The PDK used here is ASAP7 with modified .lib files: the timing, capacitance and power values were changed, while the .lef, .gds and wire RC files are unchanged. All results below are for the modified .lib, and differ from what the original PDK gives.

## src/rtl/sap_ctrl_pkg.sv

```systemverilog
// Shared opcodes, control-bit indices, microwords and stage encodings for the SAP micro-sequencer.
// The optional conditional jumps (JC/JZ) are enabled by defining CTRL_COND_JMP_EN.
package sap_ctrl_pkg;

   localparam logic [3:0] OP_HLT = 4'h0;
   localparam logic [3:0] OP_NOP = 4'h1;
   localparam logic [3:0] OP_ADD = 4'h2;
   localparam logic [3:0] OP_SUB = 4'h3;
   localparam logic [3:0] OP_LDA = 4'h4;
   localparam logic [3:0] OP_OUT = 4'h5;
   localparam logic [3:0] OP_STA = 4'h6;
   localparam logic [3:0] OP_JMP = 4'h7;
   localparam logic [3:0] OP_JC  = 4'h8;
   localparam logic [3:0] OP_JZ  = 4'h9;

   localparam int CB_PC_INC          = 14;
   localparam int CB_PC_EN           = 13;
   localparam int CB_PC_LOAD         = 12;
   localparam int CB_MAR_ADDR_LOAD_N = 11;
   localparam int CB_MAR_MEM_LOAD_N  = 10;
   localparam int CB_RAM_EN_N        = 9;
   localparam int CB_RAM_LOAD_N      = 8;
   localparam int CB_IR_LOAD_N       = 7;
   localparam int CB_IR_EN_N         = 6;
   localparam int CB_REGA_LOAD_N     = 5;
   localparam int CB_REGA_EN         = 4;
   localparam int CB_ADDER_SUB       = 3;
   localparam int CB_REGB_EN         = 2;
   localparam int CB_REGB_LOAD_N     = 1;
   localparam int CB_OUT_LOAD_N      = 0;

   localparam logic [15:0] CTRL_IDLE = 16'h0FE3;

   // Microwords are 15 bits; the control word is zero-extended above bit 14.
   localparam logic [14:0] MW_IDLE     = 15'h0FE3;
   localparam logic [14:0] MW_T0       = 15'h27E3;
   localparam logic [14:0] MW_T1       = 15'h4FE3;
   localparam logic [14:0] MW_T2       = 15'h0D63;
   localparam logic [14:0] MW_ADDR_IR  = 15'h07A3;
   localparam logic [14:0] MW_LDA_T4   = 15'h0DC3;
   localparam logic [14:0] MW_ADD_T4   = 15'h0DE1;
   localparam logic [14:0] MW_ADD_T5   = 15'h0FC7;
   localparam logic [14:0] MW_SUB_T5   = 15'h0FCF;
   localparam logic [14:0] MW_STA_T4   = 15'h0BF3;
   localparam logic [14:0] MW_STA_T5   = 15'h0EE3;
   localparam logic [14:0] MW_OUT_T3   = 15'h0FF2;
   localparam logic [14:0] MW_JMP_T3   = 15'h1FA3;

   localparam int T0 = 0;
   localparam int T1 = 1;
   localparam int T2 = 2;
   localparam int T3 = 3;
   localparam int T4 = 4;
   localparam int T5 = 5;

   typedef enum logic {ST_RUN, ST_HALTED} seq_mode_e;

endpackage

```

## src/rtl/sap_microcode_rom.sv

```systemverilog
// Combinational microcode: (stage, opcode, flags) -> microword, last-stage and halt flags.
// JC/JZ decode only when CTRL_COND_JMP_EN is defined; otherwise they fall through to NOP.
module sap_microcode_rom
   import sap_ctrl_pkg::*;
#(
   parameter int OPCODE_W = 4,
   parameter int STAGE_W  = 3
) (
   input  logic [STAGE_W-1:0]  i_stage,
   input  logic [OPCODE_W-1:0] i_opcode,
   input  logic                i_flag_c,
   input  logic                i_flag_z,
   output logic [14:0]         o_cw,
   output logic                o_last,
   output logic                o_hlt
);

   logic [OPCODE_W-1:0] w_op_hi;
   logic [3:0]          w_op;

   // Any set bit above bit 3 turns the opcode into a NOP.
   assign w_op_hi = i_opcode >> 4;
   assign w_op    = (w_op_hi == '0) ? i_opcode[3:0] : OP_NOP;

`ifndef CTRL_COND_JMP_EN
   logic w_unused_flags;
   assign w_unused_flags = i_flag_c ^ i_flag_z;
`endif

   always_comb begin
      o_cw   = MW_IDLE;
      o_last = 1'b1;
      o_hlt  = 1'b0;
      case (i_stage)
         STAGE_W'(T0): begin o_cw = MW_T0; o_last = 1'b0; end
         STAGE_W'(T1): begin o_cw = MW_T1; o_last = 1'b0; end
         STAGE_W'(T2): begin o_cw = MW_T2; o_last = 1'b0; end
         STAGE_W'(T3): begin
            case (w_op)
               OP_HLT: o_hlt = 1'b1;
               OP_LDA, OP_ADD, OP_SUB, OP_STA: begin o_cw = MW_ADDR_IR; o_last = 1'b0; end
               OP_OUT: o_cw = MW_OUT_T3;
               OP_JMP: o_cw = MW_JMP_T3;
`ifdef CTRL_COND_JMP_EN
               OP_JC:  o_cw = i_flag_c ? MW_JMP_T3 : MW_IDLE;
               OP_JZ:  o_cw = i_flag_z ? MW_JMP_T3 : MW_IDLE;
`endif
               default: o_cw = MW_IDLE;
            endcase
         end
         STAGE_W'(T4): begin
            case (w_op)
               OP_LDA: o_cw = MW_LDA_T4;
               OP_ADD, OP_SUB: begin o_cw = MW_ADD_T4; o_last = 1'b0; end
               OP_STA: begin o_cw = MW_STA_T4; o_last = 1'b0; end
               default: o_cw = MW_IDLE;
            endcase
         end
         STAGE_W'(T5): begin
            case (w_op)
               OP_ADD:  o_cw = MW_ADD_T5;
               OP_SUB:  o_cw = MW_SUB_T5;
               OP_STA:  o_cw = MW_STA_T5;
               default: o_cw = MW_IDLE;
            endcase
         end
         default: o_cw = MW_IDLE;
      endcase
   end

endmodule

```

## src/rtl/sap_microsequencer.sv

```systemverilog
// SAP micro-sequencer: stage counter, run/single-step control, HALTED state, control-word drive.
// Define CTRL_COND_JMP_EN to enable the JC/JZ conditional jumps in the microcode ROM.
module sap_microsequencer
   import sap_ctrl_pkg::*;
#(
   parameter  int OPCODE_W = 4,
   parameter  int CW_W     = 16,
   parameter  int NUM_T    = 6,
   localparam int STAGE_W  = $clog2(NUM_T)
) (
   input  logic                clk,
   input  logic                rst,
   input  logic [OPCODE_W-1:0] opcode,
   input  logic                run,
   input  logic                step,
   input  logic                flag_c,
   input  logic                flag_z,
   output logic [CW_W-1:0]     ctrl,
   output logic [STAGE_W-1:0]  stage,
   output logic                halted,
   output logic                instr_done
);

   logic [STAGE_W-1:0] r_stage;
   seq_mode_e          r_mode;
   logic               r_step_q;

   logic [14:0] w_cw;
   logic        w_last;
   logic        w_hlt;
   logic        w_active;
   logic        w_bad_stage;
   logic        w_halted;
   logic        w_drive;

   sap_microcode_rom #(
      .OPCODE_W (OPCODE_W),
      .STAGE_W  (STAGE_W)
   ) u_rom (
      .i_stage  (r_stage),
      .i_opcode (opcode),
      .i_flag_c (flag_c),
      .i_flag_z (flag_z),
      .o_cw     (w_cw),
      .o_last   (w_last),
      .o_hlt    (w_hlt)
   );

   // In step mode only the cycle carrying a fresh step edge executes.
   assign w_active    = run | (step & ~r_step_q);
   assign w_bad_stage = (r_stage > STAGE_W'(T5));
   assign w_halted    = (r_mode == ST_HALTED);
   assign w_drive     = ~rst & ~w_halted & w_active & ~w_bad_stage;

   assign ctrl       = w_drive ? CW_W'(w_cw) : CW_W'(MW_IDLE);
   assign instr_done = w_drive & w_last;
   assign stage      = r_stage;
   assign halted     = w_halted;

   always_ff @(posedge clk or posedge rst) begin
      if (rst) begin
         r_stage  <= '0;
         r_mode   <= ST_RUN;
         r_step_q <= 1'b0;
      end else begin
         r_step_q <= step;
         if (w_bad_stage) begin
            r_stage <= '0;
         end else if (r_mode == ST_RUN && w_active) begin
            // HLT parks at T3; only rst leaves HALTED.
            if (w_hlt)       r_mode  <= ST_HALTED;
            else if (w_last) r_stage <= '0;
            else             r_stage <= r_stage + 1'b1;
         end
      end
   end

endmodule

```

## config.mk

```make
export PLATFORM = asap7
export DESIGN_NAME = sap_microsequencer
export DESIGN_NICKNAME = d
export VERILOG_FILES = /design/src/rtl/sap_ctrl_pkg.sv /design/src/rtl/sap_microcode_rom.sv /design/src/rtl/sap_microsequencer.sv
export SDC_FILE = /design/constraint.sdc
export NUM_CORES = 1
export LEC_CHECK = 0
export ABC_CLOCK_PERIOD_IN_PS = 330
export CORE_ASPECT_RATIO = 0.7
export CORE_MARGIN = 1
export CORE_UTILIZATION = 25
export CORNER = TC
export CTS_BUF_LIST = BUFx2_ASAP7_75t_R
export CTS_CLUSTER_DIAMETER = 10
export DETAILED_ROUTE_END_ITERATION = 10
export DONT_BUFFER_PORTS = 1
export GPL_TIMING_DRIVEN = 0
export SLEW_MARGIN = 0
export SYNTH_ARGS = -nofsm -noshare
export SYNTH_HDL_FRONTEND = slang
export SYNTH_SLANG_ARGS = --single-unit
export TC_NLDM_LIB_FILES = /design/modified/asap7sc7p5t_AO_RVT_TT_nldm_211120.lib /design/modified/asap7sc7p5t_INVBUF_RVT_TT_nldm_220122.lib /design/modified/asap7sc7p5t_OA_RVT_TT_nldm_211120.lib /design/modified/asap7sc7p5t_SIMPLE_RVT_TT_nldm_211120.lib /design/modified/asap7sc7p5t_SEQ_RVT_TT_nldm_220123.lib
```

## constraint.sdc

```tcl
# times in ps, capacitances in fF
create_clock -name clk -period 330 [get_ports clk]
set_input_delay 0 -clock clk [delete_from_list [all_inputs] [get_ports clk]]
set_output_delay 0 -clock clk [all_outputs]
set_load 0.5 [all_outputs]
```

## asap7_excerpts/config.mk

```make
# From asap7/config.mk (excerpt)
# A value set with ?= is a default, which the design's own settings replace.
export DONT_USE_CELLS          = *x1p*_ASAP7* *xp*_ASAP7*
export DONT_USE_CELLS          += SDF* ICG*
export PLACE_DENSITY ?= 0.60
export MIN_ROUTING_LAYER       ?= M2
export MIN_CLK_ROUTING_LAYER   ?= M4
export MAX_ROUTING_LAYER       ?= M7
```

## asap7_excerpts/tech.lef

```lef
# From asap7/lef/asap7_tech_1x_201209.lef (excerpt)
LAYER M2
  TYPE ROUTING ;
  DIRECTION HORIZONTAL ;
  WIDTH 0.018 ;
  PITCH 0.045 0.036 ;
END M2
LAYER M3
  TYPE ROUTING ;
  DIRECTION VERTICAL ;
  PITCH 0.036 ;
  WIDTH 0.018 ;
END M3
LAYER M4
  TYPE ROUTING ;
  DIRECTION HORIZONTAL ;
  PITCH 0.048 ;
  WIDTH 0.024 ;
END M4
LAYER M5
  TYPE ROUTING ;
  DIRECTION VERTICAL ;
  PITCH 0.048 ;
  WIDTH 0.024 ;
END M5
LAYER M6
  TYPE ROUTING ;
  DIRECTION HORIZONTAL ;
  PITCH 0.064 ;
  WIDTH 0.032 ;
END M6
LAYER M7
  TYPE ROUTING ;
  DIRECTION VERTICAL ;
  PITCH 0.064 ;
  WIDTH 0.032 ;
  TYPE ROUTING ;
  DIRECTION VERTICAL ;
END M7
# From asap7/lef/asap7sc7p5t_28_R_1x_220121a.lef (excerpt)
SITE asap7sc7p5t
  CLASS CORE ;
  SIZE 0.054 BY 0.270 ;
END asap7sc7p5t
```

## asap7_excerpts/setRC.tcl

```tcl
# From asap7/setRC.tcl (excerpt)
# kohm/um and fF/um, for estimates until the routed wires are extracted.
set_layer_rc -layer M2 -resistance 4.62311E-02 -capacitance 1.84542E-01
set_layer_rc -layer M3 -resistance 3.63251E-02 -capacitance 1.53955E-01
set_layer_rc -layer M4 -resistance 2.03083E-02 -capacitance 1.89434E-01
set_layer_rc -layer M5 -resistance 1.93005E-02 -capacitance 1.71593E-01
set_layer_rc -layer M6 -resistance 1.18619E-02 -capacitance 1.76146E-01
set_layer_rc -layer M7 -resistance 1.25311E-02 -capacitance 1.47030E-01
set_wire_rc -signal -resistance 3.23151E-02 -capacitance 1.73323E-01
set_wire_rc -clock -resistance 5.13971E-02 -capacitance 1.44549E-01
```

## asap7_excerpts/modified/cells.lib

```liberty
/* modified .lib: these are not the original PDK's values */
/* An excerpt, not the whole library; the values are the modified ones that the flow read. Cells:
   for some kinds of gate, the type with the most instances after synthesis (run 1). Some cells of
   the worst setup path after synthesis (run 1) are included. Delay tables are given for some arcs
   of that path, cut to the rows and columns near its slews and loads. Where several tables fit an
   arc's edges, the slowest sets its delay; tables that set no delay on this path are left out.
   Further tables are examples, with their first few index points only. Units and nominal
   conditions, the same in each file, are given once. Other cells, attributes and tables are
   omitted. */
/* /design/modified/asap7sc7p5t_AO_RVT_TT_nldm_211120.lib (modified) */
library (asap7sc7p5t_AO_RVT_TT_nldm_211120) {
  delay_model : table_lookup;
  capacitive_load_unit (1,ff);
  leakage_power_unit : "1pW";
  time_unit : "1ps";
  voltage_unit : "1V";
  input_threshold_pct_fall : 50;
  input_threshold_pct_rise : 50;
  nom_voltage : 0.7;
  output_threshold_pct_fall : 50;
  output_threshold_pct_rise : 50;
  slew_lower_threshold_pct_fall : 10;
  slew_lower_threshold_pct_rise : 10;
  slew_upper_threshold_pct_fall : 90;
  slew_upper_threshold_pct_rise : 90;
  lu_table_template (delay_template_7x7_x1) {
    variable_1 : input_net_transition;
    variable_2 : total_output_net_capacitance;
  }
  cell (AO21x1_ASAP7_75t_R) {
    area : 0.08748;
    leakage_power () {
      value : 54.5999;
    }
    pin (Y) {
      direction : output;
      function : "(A1 * A2) + (B)";
      max_capacitance : 46.08;
    }
    pin (A1) {
      direction : input;
      capacitance : 0.806236;
      rise_capacitance : 0.806236;
      fall_capacitance : 0.793845;
    }
    pin (A2) {
      direction : input;
      capacitance : 0.826529;
      rise_capacitance : 0.826529;
      fall_capacitance : 0.825934;
    }
    pin (B) {
      direction : input;
      capacitance : 0.827569;
      rise_capacitance : 0.818539;
      fall_capacitance : 0.827569;
    }
  }
  cell (AO221x2_ASAP7_75t_R) {
    area : 0.16038;
    pin (Y) {
      direction : output;
      function : "(A1 * A2) + (B1 * B2) + (C)";
      max_capacitance : 92.16;
      timing () {
        related_pin : "A2";
        timing_sense : positive_unate;
        timing_type : combinational;
        when : "(A1 * !B1 * !B2 * !C)";
        cell_rise (delay_template_7x7_x1) {
          index_1 ("20, 40, 80");
          index_2 ("1.44, 2.88");
          values ( \
            "38.4783, 43.1209", \
            "43.8645, 48.3677", \
            "52.711, 57.4941" \
          );
        }
      }
    }
    pin (A1) {
      direction : input;
      capacitance : 0.683457;
      rise_capacitance : 0.673376;
      fall_capacitance : 0.683457;
    }
    pin (A2) {
      direction : input;
      capacitance : 0.633844;
      rise_capacitance : 0.63096;
      fall_capacitance : 0.633844;
    }
    pin (B1) {
      direction : input;
      capacitance : 0.750461;
      rise_capacitance : 0.750186;
      fall_capacitance : 0.750461;
    }
    pin (B2) {
      direction : input;
      capacitance : 0.702838;
      rise_capacitance : 0.702838;
      fall_capacitance : 0.694847;
    }
    pin (C) {
      direction : input;
      capacitance : 0.69786;
      rise_capacitance : 0.688325;
      fall_capacitance : 0.69786;
    }
  }
}
/* /design/modified/asap7sc7p5t_INVBUF_RVT_TT_nldm_220122.lib (modified) */
library (asap7sc7p5t_INVBUF_RVT_TT_nldm_211120) {
  lu_table_template (delay_template_7x7_x1) {
    variable_1 : input_net_transition;
    variable_2 : total_output_net_capacitance;
  }
  cell (BUFx2_ASAP7_75t_R) {
    area : 0.0729;
    leakage_power () {
      value : 80.4913;
    }
    pin (Y) {
      direction : output;
      function : "A";
      max_capacitance : 92.16;
      timing () {
        related_pin : "A";
        timing_sense : positive_unate;
        timing_type : combinational;
        cell_rise (delay_template_7x7_x1) {
          index_1 ("5, 10, 20");
          index_2 ("1.44, 2.88");
          values ( \
            "13.5399, 16.1908", \
            "14.9612, 17.5564", \
            "17.5441, 20.1569" \
          );
        }
      }
    }
    pin (A) {
      direction : input;
      capacitance : 0.694563;
      rise_capacitance : 0.694563;
      fall_capacitance : 0.694499;
    }
  }
  cell (INVx1_ASAP7_75t_R) {
    area : 0.04374;
    leakage_power () {
      value : 47.5777;
    }
    pin (Y) {
      direction : output;
      function : "!A";
      max_capacitance : 46.08;
    }
    pin (A) {
      direction : input;
      capacitance : 0.669522;
      rise_capacitance : 0.669522;
      fall_capacitance : 0.669219;
    }
  }
  cell (INVx5_ASAP7_75t_R) {
    area : 0.10206;
    pin (Y) {
      direction : output;
      function : "!A";
      max_capacitance : 184.32;
      timing () {
        related_pin : "A";
        timing_sense : negative_unate;
        timing_type : combinational;
        cell_fall (delay_template_7x7_x1) {
          index_1 ("20, 40, 80, 160");
          index_2 ("2.88, 5.76");
          values ( \
            "10.7089, 14.1667", \
            "13.9554, 18.7951", \
            "18.0267, 24.6789", \
            "23.1754, 32.4161" \
          );
        }
      }
    }
    pin (A) {
      direction : input;
      capacitance : 3.14009;
      rise_capacitance : 3.13951;
      fall_capacitance : 3.14009;
    }
  }
}
/* /design/modified/asap7sc7p5t_OA_RVT_TT_nldm_211120.lib (modified) */
library (asap7sc7p5t_OA_RVT_TT_nldm_211120) {
  lu_table_template (delay_template_7x7_x1) {
    variable_1 : input_net_transition;
    variable_2 : total_output_net_capacitance;
  }
  cell (OA21x2_ASAP7_75t_R) {
    area : 0.10206;
    leakage_power () {
      value : 83.5763;
    }
    pin (Y) {
      direction : output;
      function : "(A1 * B) + (A2 * B)";
      max_capacitance : 92.16;
      timing () {
        related_pin : "A1";
        timing_sense : positive_unate;
        timing_type : combinational;
        cell_rise (delay_template_7x7_x1) {
          index_1 ("5, 10");
          index_2 ("1.44, 2.88, 5.76");
          values ( \
            "23.1384, 27.184, 34.2057", \
            "24.8068, 28.8496, 35.8626" \
          );
        }
      }
    }
    pin (A1) {
      direction : input;
      capacitance : 0.793198;
      rise_capacitance : 0.782417;
      fall_capacitance : 0.793198;
    }
    pin (A2) {
      direction : input;
      capacitance : 0.836394;
      rise_capacitance : 0.835011;
      fall_capacitance : 0.836394;
    }
    pin (B) {
      direction : input;
      capacitance : 0.818895;
      rise_capacitance : 0.818895;
      fall_capacitance : 0.808109;
    }
  }
}
/* /design/modified/asap7sc7p5t_SIMPLE_RVT_TT_nldm_211120.lib (modified) */
library (asap7sc7p5t_SIMPLE_RVT_TT_nldm_211120) {
  lu_table_template (delay_template_7x7_x1) {
    variable_1 : input_net_transition;
    variable_2 : total_output_net_capacitance;
  }
  power_lut_template (power_template_7x7_x1) {
    variable_1 : input_transition_time;
    variable_2 : total_output_net_capacitance;
  }
  cell (AND3x1_ASAP7_75t_R) {
    area : 0.08748;
    leakage_power () {
      value : 59.4484;
    }
    pin (Y) {
      direction : output;
      function : "(A * B * C)";
      max_capacitance : 46.08;
      timing () {
        related_pin : "A";
        timing_sense : positive_unate;
        timing_type : combinational;
        cell_rise (delay_template_7x7_x1) {
          index_1 ("5, 10, 20");
          index_2 ("0.72, 1.44, 2.88");
          values ( \
            "21.2461, 24.915, 31.1896", \
            "22.503, 26.2178, 32.4203", \
            "25.2831, 28.8912, 35.1547" \
          );
        }
      }
      internal_power () {
        related_pin : "C";
        rise_power (power_template_7x7_x1) {
          index_1 ("5, 10, 20");
          index_2 ("0.72, 1.44");
          values ( \
            "0.100957, 0.105361", \
            "0.0976374, 0.10184", \
            "0.092743, 0.0965556" \
          );
        }
      }
    }
    pin (A) {
      direction : input;
      capacitance : 0.802067;
      rise_capacitance : 0.801179;
      fall_capacitance : 0.802067;
    }
    pin (B) {
      direction : input;
      capacitance : 0.7521;
      rise_capacitance : 0.7521;
      fall_capacitance : 0.735897;
    }
    pin (C) {
      direction : input;
      capacitance : 0.751114;
      rise_capacitance : 0.751114;
      fall_capacitance : 0.733417;
    }
  }
  cell (MAJx2_ASAP7_75t_R) {
    area : 0.13122;
    leakage_power () {
      value : 121.917;
    }
    pin (Y) {
      direction : output;
      function : "(A * B) + (A * C) + (B * C)";
      max_capacitance : 92.16;
      timing () {
        related_pin : "A";
        timing_sense : positive_unate;
        timing_type : combinational;
        cell_rise (delay_template_7x7_x1) {
          index_1 ("5, 10, 20");
          index_2 ("1.44, 2.88, 5.76");
          values ( \
            "15.7007, 18.4867, 23.2172", \
            "16.7694, 19.5499, 24.2802", \
            "19.113, 21.8827, 26.6124" \
          );
        }
      }
    }
    pin (A) {
      direction : input;
      capacitance : 0.687261;
      rise_capacitance : 0.686842;
      fall_capacitance : 0.687261;
    }
    pin (B) {
      direction : input;
      capacitance : 1.29687;
      rise_capacitance : 1.28659;
      fall_capacitance : 1.29687;
    }
    pin (C) {
      direction : input;
      capacitance : 1.10286;
      rise_capacitance : 1.10286;
      fall_capacitance : 1.1019;
    }
  }
  cell (NAND2x1_ASAP7_75t_R) {
    area : 0.08748;
    leakage_power () {
      value : 75.7255;
    }
    pin (Y) {
      direction : output;
      function : "(!A) + (!B)";
      max_capacitance : 46.08;
      timing () {
        related_pin : "A";
        timing_sense : negative_unate;
        timing_type : combinational;
        cell_rise (delay_template_7x7_x1) {
          index_1 ("10, 20, 40");
          index_2 ("1.44, 2.88, 5.76");
          values ( \
            "12.2747, 16.9421, 26.2329", \
            "15.1911, 19.9164, 29.2067", \
            "20.5094, 26.0376, 35.4145" \
          );
        }
      }
    }
    pin (A) {
      direction : input;
      capacitance : 1.19812;
      rise_capacitance : 1.19812;
      fall_capacitance : 1.1543;
    }
    pin (B) {
      direction : input;
      capacitance : 1.1983;
      rise_capacitance : 1.1965;
      fall_capacitance : 1.1983;
    }
  }
  cell (NOR2x1_ASAP7_75t_R) {
    area : 0.08748;
    leakage_power () {
      value : 41.0314;
    }
    pin (Y) {
      direction : output;
      function : "(!A * !B)";
      max_capacitance : 46.08;
      timing () {
        related_pin : "A";
        timing_sense : negative_unate;
        timing_type : combinational;
        cell_rise (delay_template_7x7_x1) {
          index_1 ("5, 10, 20");
          index_2 ("0.72, 1.44, 2.88");
          values ( \
            "6.93212, 9.02769, 13.156", \
            "8.05518, 10.1673, 14.3171", \
            "9.83828, 12.1885, 16.3605" \
          );
        }
      }
    }
    pin (A) {
      direction : input;
      capacitance : 1.26171;
      rise_capacitance : 1.21432;
      fall_capacitance : 1.26171;
    }
    pin (B) {
      direction : input;
      capacitance : 1.28165;
      rise_capacitance : 1.28165;
      fall_capacitance : 1.27853;
    }
  }
  cell (OR3x1_ASAP7_75t_R) {
    area : 0.08748;
    leakage_power () {
      value : 45.4418;
    }
    pin (Y) {
      direction : output;
      function : "(A) + (B) + (C)";
      max_capacitance : 46.08;
      internal_power () {
        related_pin : "C";
        rise_power (power_template_7x7_x1) {
          index_1 ("5, 10");
          index_2 ("0.72, 1.44, 2.88");
          values ( \
            "0.112054, 0.116742, 0.120787", \
            "0.107923, 0.112524, 0.117303" \
          );
        }
      }
    }
    pin (A) {
      direction : input;
      capacitance : 0.739386;
      rise_capacitance : 0.739386;
      fall_capacitance : 0.736765;
    }
    pin (B) {
      direction : input;
      capacitance : 0.691328;
      rise_capacitance : 0.677179;
      fall_capacitance : 0.691328;
    }
    pin (C) {
      direction : input;
      capacitance : 0.691685;
      rise_capacitance : 0.676216;
      fall_capacitance : 0.691685;
    }
  }
  cell (OR5x1_ASAP7_75t_R) {
    area : 0.11664;
    pin (Y) {
      direction : output;
      function : "(A) + (B) + (C) + (D) + (E)";
      max_capacitance : 46.08;
      timing () {
        related_pin : "E";
        timing_sense : positive_unate;
        timing_type : combinational;
        cell_fall (delay_template_7x7_x1) {
          index_1 ("20, 40");
          index_2 ("0.72, 1.44, 2.88");
          values ( \
            "60.5185, 66.1761, 75.276", \
            "64.5568, 70.2315, 79.3185" \
          );
        }
      }
    }
    pin (A) {
      direction : input;
      capacitance : 0.645826;
      rise_capacitance : 0.645826;
      fall_capacitance : 0.644121;
    }
    pin (B) {
      direction : input;
      capacitance : 0.587084;
      rise_capacitance : 0.572695;
      fall_capacitance : 0.587084;
    }
    pin (C) {
      direction : input;
      capacitance : 0.585008;
      rise_capacitance : 0.570206;
      fall_capacitance : 0.585008;
    }
    pin (D) {
      direction : input;
      capacitance : 0.585795;
      rise_capacitance : 0.571301;
      fall_capacitance : 0.585795;
    }
    pin (E) {
      direction : input;
      capacitance : 0.63243;
      rise_capacitance : 0.616886;
      fall_capacitance : 0.63243;
    }
  }
  cell (TIEHIx1_ASAP7_75t_R) {
    area : 0.04374;
    leakage_power () {
      value : 0.780381;
    }
    pin (H) {
      direction : output;
      function : "1";
    }
  }
}
/* /design/modified/asap7sc7p5t_SEQ_RVT_TT_nldm_220123.lib (modified) */
library (asap7sc7p5t_SEQ_RVT_TT_nldm_220123) {
  lu_table_template (delay_template_7x7) {
    variable_1 : input_net_transition;
    variable_2 : total_output_net_capacitance;
  }
  power_lut_template (passive_power_template_7x1) {
    variable_1 : input_transition_time;
  }
  cell (DFFASRHQNx1_ASAP7_75t_R) {
    area : 0.37908;
    leakage_power () {
      value : 126.964;
    }
    pin (QN) {
      direction : output;
      function : "IQN";
      max_capacitance : 46.08;
      timing () {
        related_pin : "CLK";
        timing_sense : non_unate;
        timing_type : rising_edge;
        cell_rise (delay_template_7x7) {
          index_1 ("5, 10");
          index_2 ("2.88, 5.76, 11.52, 23.04");
          values ( \
            "46.1511, 56.1672, 73.4048, 106.068", \
            "47.3786, 57.3953, 74.6331, 107.295" \
          );
        }
      }
    }
    pin (CLK) {
      direction : input;
      capacitance : 0.532334;
      rise_capacitance : 0.532334;
      fall_capacitance : 0.53026;
      internal_power () {
        when : "(!D * !RESETN * !SETN * !QN)";
        rise_power (passive_power_template_7x1) {
          index_1 ("5, 10, 20");
          values ( \
            "0.272354, 0.26939, 0.264413" \
          );
        }
      }
    }
    pin (D) {
      direction : input;
      capacitance : 0.645931;
      rise_capacitance : 0.645931;
      fall_capacitance : 0.642568;
    }
    pin (RESETN) {
      direction : input;
      capacitance : 0.850758;
      rise_capacitance : 0.850758;
      fall_capacitance : 0.847923;
    }
    pin (SETN) {
      direction : input;
      capacitance : 1.24137;
      rise_capacitance : 1.23883;
      fall_capacitance : 1.24137;
    }
    ff (IQN,IQNN) {
      clear : "!SETN";
      clocked_on : "CLK";
      next_state : "!D";
      preset : "!RESETN";
    }
  }
}
```

Results with the modified .lib:
---- The excerpt's cells in the synthesized netlist (run 1) ----
instances and area
  cell                           count  area of all instances (um2)
  INVx1                          8      0.350
  AND3x1                         7      0.612
  OR3x1                          7      0.612
  NAND2x1                        6      0.525
  DFFASRHQNx1                    5      1.895
  OA21x2                         5      0.510
  AO21x1                         4      0.350
  NOR2x1                         3      0.262
  BUFx2                          3      0.219
  AO221x2                        1      0.160
  MAJx2                          1      0.131
  OR5x1                          1      0.117
  INVx5                          1      0.102
  TIEHIx1                        1      0.044
  types not in the excerpt (13)  27     2.785
  all cells                      80     8.675

---- Cell delays on the worst setup path before layout (run 1) ----
No wires, ideal clock.
launch
  path type ............................... reg2reg
  clock arrival at the launching flip-flop .. 0.0 ps
arcs
  cell         timing arc  edge in and out  slew at the input (ps)  fanout  load (fF)  cell delay (ps)
  DFFASRHQNx1  CLK -> QN   rise -> rise     0.0                     6       7.25       59.4
  INVx5        A -> Y      rise -> fall     53.6                    6       3.99       17.5
  OR3x1        A -> Y      fall -> fall     19.7                    3       2.94       49.1
  OR5x1        E -> Y      fall -> fall     33.3                    2       2.52       75.7
  NAND2x1      A -> Y      fall -> rise     36.3                    3       2.23       22.5
  AO221x2      A2 -> Y     rise -> rise     25.6                    1       0.65       37.4
end of the path
  arrival time ............................ 261.5 ps
  required time ........................... 314.3 ps
  path slack .............................. 52.8 ps

Results with the modified .lib:
==> impl_metrics.ini, run 1 <==
[run_status]
status = completed

[clock_network]
cts_tree = built
postCtsSetupBuffers = 0
root_buffer = BUFx2
clock_path_buffers = 2
numCtsBuffers = 3
clock_sinks = 5
h-tree-depth = 1
clk_latency_ps = 30
clk_pin_slew_worst_paths_ps = 11

[timing]
post-route-min-period_ps = 294
period_share = 0.892
rsz0062_at_grt = no
finalClockSkew_ps = 1.79
finalSetupTns_ps = 0
setup_violations = 0
worst_slew_margin_rel = 0.786
whs_ps = 3.12
finalHoldViolations = 0
max_freq_mhz = 3400
slew_violations = 0
worst_pin_slew_ps = 68.4

[finish]
fin_util = 0.330
layout-drive-gt1-share = 0.330
design_area_um2 = 10.5
final_cells = 128
area_growth_pct = 21.5
antenna_cells = 0
nets = 105
fillers = 174

[logic_synthesis]
synth.distinct_cells = 27
synth-adder-area-share = 0.0151
synth-xor-area-share = 0
ys_seq_area_frac = 0.218
ys_ff_latch = 5
synth.avg_cell_area_um2 = 0.108
ys.warnings.count = 1
synth-compound-area-share = 0.224
netlist_instances = 80
synth-simple-area-share = 0.439
synth_comb_area_leader = simple AND/OR/NAND/NOR gates
syn_area_um2 = 8.68

[worst_setup_path]
cp.required_ps = 346
cp_max_fo = 6
ff2ff_setup_slack_ps = 36
crit_path_end_kind = flip-flop
worstSetupEndpoint = stage[2]
crit_start = stage[2]
cp-start-kind = flip-flop
r2r_end = stage[2]
reg2reg_depth = 5
reg2reg_from = stage[2]
crit_arrival_ps = 311
worst-setup-path-type = flip-flop to flip-flop

[drt]
drt-vias-per-instance = 6.70
wl_per_cell_um = 1.88
drt-initial-drc-count = 20
vias = 857
antenna_left = 0
drc = 0
totalWireLength_um = 241
firstDrtPassIters = 4

[worst_hold_path]
hp-class = input port to async pin

[floorplanning]
fp.dieW_um = 9.04
rows = 17
initial_core_util = 0.271
die_area_um2 = 62.6
coreArea_um2 = 32.0
io_pins = 31
die_y_um = 6.93

[global_route]
grt_pass1_wl_um = 371
grt_max_degree = 11
grt_pass1_vias = 765
grt_overflow = 0
track_usage = 0.0489

[placement]
place.gp.congestion = 0.491
dpl.cell_count = 118
postPlaceCellArea_um2 = 9.84
port_buffers = 0
hpwlAfterDp_um = 191

[power_and_ir_drop]
ir_worst_vdd_uv = 788
powerDensity_nw_per_um2 = 3340
power_leakage_nw = 5.03

[run]
cap_violations = 0
## worst max-delay path, stage by stage (launching register included)
cell and delay (ps):
DFFASRHQNx1 63, INVx5 20, OR3x1 52, OR5x1 79
NAND2x1 25, AO221x2 40
## cell usage in the layout, fill, tap and decap left out
master / count
INVx1: 9
AO22x1: 1
INVx5: 1
AO221x2: 1
OR5x1: 1
BUFx2: 12
AOI22x1: 1
OR3x1: 7
OA211x2: 1
OR4x1: 6
AND2x2: 3
AND5x1: 2
TIELOx1: 1
BUFx3: 1
AND3x1: 7
INVx2: 1
TIEHIx1: 5
NOR2x1: 3
OAI21x1: 2
AND4x1: 3
MAJx2: 1
OA21x2: 5
OR2x2: 3
AO22x2: 2
DFFASRHQNx1: 5
AO21x1: 4
NAND2x1: 6
## metrics by stage
stage          total power, mW  setup slack, ps
6_report                0.0353             35.6
5_1_grt                 0.0366             28.6
4_1_cts                 0.0354             36.4
3_5_place_dp            0.0168             35.9
3_3_place_gp            0.0167             35.5
2_1_floorplan           0.0164             52.8
## state kept, by name, indices dropped and copies added (netlist names)
name and flops:
stage 3, halted 1, r_step_q 1
## cells in the mapped netlist
| cell type | count | area, um^2 |
|---|---|---|
| AO22x2 | 2 | 0.292 |
| NOR2x1 | 3 | 0.262 |
| AND2x2 | 3 | 0.262 |
| OA211x2 | 1 | 0.117 |
| MAJx2 | 1 | 0.131 |
| AO221x2 | 1 | 0.160 |
| AO22x1 | 1 | 0.131 |
| TIELOx1 | 1 | 0.0437 |
| INVx5 | 1 | 0.102 |
| INVx1 | 8 | 0.350 |
| AND5x1 | 2 | 0.233 |
| OR4x1 | 6 | 0.612 |
| BUFx3 | 1 | 0.0875 |
| OAI21x1 | 2 | 0.233 |
| AND3x1 | 7 | 0.612 |
| OR3x1 | 7 | 0.612 |
| DFFASRHQNx1 | 5 | 1.90 |
| OA21x2 | 5 | 0.510 |
| NAND2x1 | 6 | 0.525 |
| AOI22x1 | 1 | 0.146 |
| OR2x2 | 3 | 0.262 |
| INVx2 | 1 | 0.0583 |
| AO21x1 | 4 | 0.350 |
| BUFx2 | 3 | 0.219 |
| OR5x1 | 1 | 0.117 |
| TIEHIx1 | 1 | 0.0437 |
| AND4x1 | 3 | 0.306 |
## per-layer routing
layer | vias to the layer above | GRT usage | wire [um]
M1 | 311 | - | -
M2 | 452 | 0.106 | 92
M3 | 74 | 0.0812 | 95
M4 | 20 | 0.0286 | 35
M5 | 0 | 0.0282 | 18
M6 | 0 | 0 | 0
M7 | - | 0 | 0
## cell families after synthesis
group	count (synthesis)
AOI/OAI and AO/OA	17
DFF	5
buffers and inverters	14
other	2
adders and majority gates	1
and+or+nand+nor	41
## power breakdown
group	total, mW	internal [mW]	switching (mW)
Clock	0.0175	0.00849	0.00900
Sequential	0.0122	0.0122	0.0000681
Combinational	0.00555	0.00201	0.00353
Total	0.0353	0.0226	0.0126
## how the worst min path moves through the flow
stage | from | endpoint | slack (ps) | cells after the start
floorplan | step | r_step_q | -7 | 0
global route | opcode[0] | halted | 5 | 2
finish | rst | stage[0] | 3 | 3
global placement | step | r_step_q | -7 | 0
CTS | rst | stage[0] | 3 | 3
detailed placement | step | r_step_q | -7 | 0
## cell type report
| type | count | area (um^2) | share of cell area |
|---|---|---|---|
| multi-input cells | 59 | 5.88 | 0.557 |
| flip-flops and latches | 5 | 1.90 | 0.180 |
| well taps | 34 | 0.991 | 0.0941 |
| inverters | 10 | 0.510 | 0.0484 |
| repair buffers | 6 | 0.437 | 0.0415 |
| plain buffers | 4 | 0.306 | 0.0290 |
| tie cells | 6 | 0.262 | 0.0249 |
| clock buffers | 3 | 0.219 | 0.0207 |
| clock inverters | 1 | 0.0437 | 0.00415 |
## repair_timing
action / in CTS / in global routing
hold endpoints to repair: 6 / 0
gates resized for setup: 0 / 0
hold buffers: 6 / 0
Note: power is estimated with default switching activity, not from simulation.
==> inputs of run 2 (changes only) <==
--- a/config.mk
+++ b/config.mk
@@ -6,15 +6,17 @@
 export NUM_CORES = 1
 export LEC_CHECK = 0
 export ABC_CLOCK_PERIOD_IN_PS = 330
+export CELL_PAD_IN_SITES_DETAIL_PLACEMENT = 2
+export CELL_PAD_IN_SITES_GLOBAL_PLACEMENT = 2
 export CORE_ASPECT_RATIO = 0.7
 export CORE_MARGIN = 1
 export CORE_UTILIZATION = 25
 export CORNER = TC
-export CTS_BUF_LIST = BUFx2_ASAP7_75t_R
 export CTS_CLUSTER_DIAMETER = 10
 export DETAILED_ROUTE_END_ITERATION = 10
 export DONT_BUFFER_PORTS = 1
 export GPL_TIMING_DRIVEN = 0
+export PLACE_DENSITY_LB_ADDON = 0.1
 export SLEW_MARGIN = 0
 export SYNTH_ARGS = -nofsm -noshare
 export SYNTH_HDL_FRONTEND = slang
Results with the modified .lib:
==> run 2 against run 1 <==
Clock skew shrank 0.23 ps; worst hold slack gained 1.7 ps; core utilization is the same.
==> impl_metrics.ini, run 2 (synthesis results as in run 1) <==
[placement]
postPlaceCellArea_um2 = 9.84
place.gp.congestion = 0.457
dpl.cell_count = 118
port_buffers = 0
hpwlAfterDp_um = 199

[finish]
layout-drive-gt1-share = 0.330
final_common_cell = BUFx2
final_cell_mix = BUFx2, INVx1, OR3x1, AND3x1
design_area_um2 = 10.5
nets = 105
final_cells = 128
fillers = 214
antenna_cells = 0
largest_register_ffs = 3
area_growth_pct = 21.5
ff_latch_area_um2 = 1.90
multi_input_area_um2 = 5.88

[clock_network]
h-tree-depth = 1
cts.repair.resized = 0
root_buffer = BUFx2
numCtsBuffers = 3
clock_sinks = 5
cts_tree = built
clock_path_buffers = 2
clk_latency_ps = 29
postCtsSetupBuffers = 0
clk_pin_slew_worst_paths_ps = 11

[worst_setup_path]
cp.required_ps = 347
cp_cell_sequence = INVx5, OR3x1, OR5x1, NAND2x1, AO221x2
cp_top_family = simple AND/OR/NAND/NOR gates
worst-setup-path-type = flip-flop to flip-flop
cp_max_fo = 6
crit_path_max_incr_delay_ps = 79
worst_path_max_delay_cell = OR5x1
crit_arrival_ps = 313
cp-start-kind = flip-flop
critPathBufInv = 1
crit_path_end_kind = flip-flop

[global_route]
grt_pass1_wl_um = 408
grt_max_degree = 11
grt_pass1_vias = 801
grt_overflow = 0
track_usage = 0.0530

[power_and_ir_drop]
powerDensity_nw_per_um2 = 3340
power_leakage_nw = 5.03
ir_worst_vdd_uv = 694
power_uw = 35.3

[drt]
drt-vias-per-instance = 6.47
drc = 0
antenna_left = 0
drt-initial-drc-count = 15
wl_per_cell_um = 2.01
vias = 828
firstDrtPassIters = 2
totalWireLength_um = 257

[floorplanning]
die_y_um = 6.93
coreArea_um2 = 32.0
rows = 17
initial_core_util = 0.271
io_pins = 31
die_area_um2 = 62.6
fp.dieW_um = 9.04

[run]
cap_violations = 0

[timing]
setup_violations = 0
whs_ps = 4.81
slew_violations = 0
finalClockSkew_ps = 1.56
post-route-min-period_ps = 297
period_share = 0.899
worst_slew_margin_rel = 0.787
max_freq_mhz = 3370
worst_pin_slew_ps = 68.1
finalSetupTns_ps = 0
rsz0062_at_grt = no
finalHoldViolations = 0

[worst_hold_path]
hp-class = input port to async pin

[run_status]
status = completed
[run 2: cell counts in the layout (fill, tap and decap cells not counted)]
Identical to the previous run, type by type.
[run 2: layout make-up]
| cell class | instances | area share |
|---|---|---|
| multi-input cells | 59 | 0.557 |
| flip-flops and latches | 5 | 0.180 |
| well taps | 34 | 0.0941 |
| inverters | 10 | 0.0484 |
| repair buffers | 6 | 0.0415 |
| plain buffers | 4 | 0.0290 |
| tie cells | 6 | 0.0249 |
| clock buffers | 3 | 0.0207 |
| clock inverters | 1 | 0.00415 |
[run 2: final timing paths]
kind | slack [ps] | cells after the start | from | end
min in group clk | 5 | 2 | opcode[0] | halted
setup reg to reg | 33 | 5 | stage[2] | stage[2]
hold / removal | 5 | 3 | rst | stage[0]
hold reg to reg | 51 | 1 | halted | halted
max in group asynchronous | 307 | 3 | rst | halted
setup / recovery | 33 | 5 | stage[2] | stage[2]
[run 2: worst reg2reg max path, stage by stage, from the launching register on]
cell and delay [ps]:
DFFASRHQNx1 64, INVx5 21, OR3x1 54, OR5x1 80
NAND2x1 27, AO221x2 39
[run 2: where the power goes]
part | switching (mW) | internal, mW | total (mW)
clock network | 0.00893 | 0.00850 | 0.0174
registers | 0.0000847 | 0.0121 | 0.0122
logic | 0.00359 | 0.00201 | 0.00560
total | 0.0126 | 0.0227 | 0.0353
[run 2: what timing repair did]
item	CTS	global route
hold buffers	6	0
hold endpoints to repair	6	0
setup endpoints to repair	0	0
[run 2: stage by stage]
step | utilization | worst slack [ps]
floorplan | - | 52.8
CTS | 0.330 | 32.7
finish | 0.330 | 33.4
detailed placement | 0.308 | 32.4
global placement | 0.308 | 30.0
global route | 0.330 | 25.7
[run 2: per-layer routing]
| metal | vias to the layer above | wire (um) | track usage |
|---|---|---|---|
| M5 | 0 | 13 | 0.0165 |
| M2 | 439 | 113 | 0.121 |
| M4 | 18 | 24 | 0.0293 |
| M6 | 0 | 0 | 0 |
| M1 | 311 | - | - |
| M3 | 60 | 106 | 0.0944 |
| M7 | - | 0 | 0 |
==> inputs of run 3 (changes only) <==
--- a/config.mk
+++ b/config.mk
@@ -8,7 +8,7 @@
 export ABC_CLOCK_PERIOD_IN_PS = 330
 export CELL_PAD_IN_SITES_DETAIL_PLACEMENT = 2
 export CELL_PAD_IN_SITES_GLOBAL_PLACEMENT = 2
-export CORE_ASPECT_RATIO = 0.7
+export CORE_ASPECT_RATIO = 0.9
 export CORE_MARGIN = 1
 export CORE_UTILIZATION = 25
 export CORNER = TC
@@ -16,7 +16,7 @@
 export DETAILED_ROUTE_END_ITERATION = 10
 export DONT_BUFFER_PORTS = 1
 export GPL_TIMING_DRIVEN = 0
-export PLACE_DENSITY_LB_ADDON = 0.1
+export PLACE_DENSITY_LB_ADDON = 0.2
 export SLEW_MARGIN = 0
 export SYNTH_ARGS = -nofsm -noshare
 export SYNTH_HDL_FRONTEND = slang
Results with the modified .lib:
==> run 3 against run 2 <==
Fmax decreased by 0.52%; cell count increased by 3.9%; combinational power decreased by 4.1%; global-route usage decreased by 0.31 points; cell area increased by 0.97%; sequential share of layout area decreased by 0.17 points; critical path type unchanged.
==> impl_metrics.ini, run 3 (synthesis results as in run 1) <==
[run_status]
status = completed

[worst_hold_path]
hp-class = input port to flip-flop

[timing]
slew_violations = 0
finalSetupTns_ps = 0
period_share = 0.903
post-route-min-period_ps = 298
worst_pin_slew_ps = 68.2
rsz0062_at_grt = no
setup_violations = 0
whs_ps = 0.907
worst_slew_margin_rel = 0.787
finalClockSkew_ps = 1.54
finalHoldViolations = 0
max_freq_mhz = 3350

[floorplanning]
coreArea_um2 = 33.2
die_y_um = 7.59
fp.dieW_um = 8.21
io_pins = 31
initial_core_util = 0.261
rows = 20
die_area_um2 = 62.3

[power_and_ir_drop]
power_leakage_nw = 4.98
p_clk_frac = 0.489
internal_power_uw = 22.5
switching_share = 0.346
comb_power_share = 0.156
ir_worst_vdd_uv = 985
power.switching_uw = 11.9
power_frac_seq = 0.355
powerDensity_nw_per_um2 = 3240

[worst_setup_path]
cp_top_family = simple AND/OR/NAND/NOR gates
cp.required_ps = 346
crit_path_max_incr_delay_ps = 79
crit_path_end_kind = flip-flop
ff2ff_setup_slack_ps = 32
cp_max_fo = 6
critPathBufInv = 1
cp_cell_sequence = INVx5, OR3x1, OR5x1, NAND2x1, AO221x2
cp-start-kind = flip-flop
worst-setup-path-type = flip-flop to flip-flop
crit_arrival_ps = 315
worst_path_max_delay_cell = OR5x1

[drt]
totalWireLength_um = 250
route.m3.wl_um = 116
firstDrtPassIters = 3
antenna_left = 0
wl_m4_um = 25
drt-initial-drc-count = 22
m2_length_um = 99
drc = 0
vias = 819
wl_per_cell_um = 1.88
drt-vias-per-instance = 6.16

[clock_network]
root_buffer = BUFx2
clk_pin_slew_worst_paths_ps = 10
clock_sinks = 5
clock_path_buffers = 2
cts_tree = built
numCtsBuffers = 3
cts.repair.resized = 0
h-tree-depth = 1
clk_latency_ps = 29

[placement]
dpl.cell_count = 124
place.gp.congestion = 0.470
hpwlAfterDp_um = 197
port_buffers = 0

[finish]
final_cell_mix = BUFx2, INVx1, OR3x1, AND3x1
final_common_cell = BUFx2
area_growth_pct = 22.7
largest_register_ffs = 3
fillers = 226
nets = 104
antenna_cells = 0
layout-drive-gt1-share = 0.323
fin_util = 0.320
final_cells = 133

[global_route]
grt_max_degree = 11
m4_usage = 0.0220
track_usage = 0.0499
grt_overflow = 0
grt_use_m3 = 0.0996
grt_use_m2 = 0.110
grt_pass1_wl_um = 395
grt_pass1_vias = 802
grt_busiest_layer = M2

[run]
cap_violations = 0
-- run 3: cell types whose count changed in the layout (fill, tap and decap cells not counted) --
cell	previous run	this run
BUFx2	12	11
-- run 3: worst paths after layout --
| path | from | end | cells after the start |
|---|---|---|---|
| setup / recovery | stage[2] | stage[2] | 5 |
| hold / removal | step | r_step_q | 3 |
| setup reg to reg | stage[2] | stage[2] | 5 |
| hold reg to reg | halted | halted | 1 |
| max in group asynchronous | rst | r_step_q | 3 |
| min in group asynchronous | rst | stage[1] | 3 |
-- run 3: power groups by stage --
stage	combinational [mW]	clock [mW]	sequential, mW
finish	0.00537	0.0168	0.0122
global route	0.00570	0.0175	0.0122
CTS	0.00534	0.0171	0.0122
detailed placement	0.00440	0	0.0124
global placement	0.00434	0	0.0124
floorplan	0.00400	0	0.0124
-- run 3: metrics by stage --
step	area [um^2]	power [mW]	setup slack, ps
final	10.6	0.0344	31.9
after detailed placement	10.0	0.0168	30.7
after global routing	10.6	0.0355	25.5
after global placement	10.0	0.0168	31.1
after CTS	10.6	0.0347	31.7
after floorplan	8.85	0.0164	52.8
-- run 3: cell type report --
| type | instances | area, um^2 | area share |
|---|---|---|---|
| multi-input combinational | 59 | 5.88 | 0.552 |
| timing repair buffer | 5 | 0.365 | 0.0342 |
| clock buffer | 3 | 0.219 | 0.0205 |
| inverter | 10 | 0.510 | 0.0479 |
| buffer | 4 | 0.306 | 0.0288 |
| sequential | 5 | 1.90 | 0.178 |
| tie | 6 | 0.262 | 0.0247 |
| tap | 40 | 1.17 | 0.110 |
| clock inverter | 1 | 0.0437 | 0.00411 |
-- run 3: layer usage --
layer / share of wire / vias up
M7: 0 / -
M6: 0 / 0
M5: 0.036 / 0
M4: 0.10 / 16
M3: 0.46 / 51
M2: 0.40 / 443
M1: - / 309
-- run 3: worst reg2reg max path: cells and delay by family, from the launching register on --
| kind | cells | stage delay (ps) |
|---|---|---|
| and+or+nand+nor | 3 | 159 |
| DFF | 1 | 64 |
| AOI/OAI and AO/OA | 1 | 39 |
| buffers and inverters | 1 | 23 |
-- run 3: timing repair --
action	in CTS	in global routing
setup buffers	0	0
endpoints found under the hold margin	6	0
hold buffers	5	0
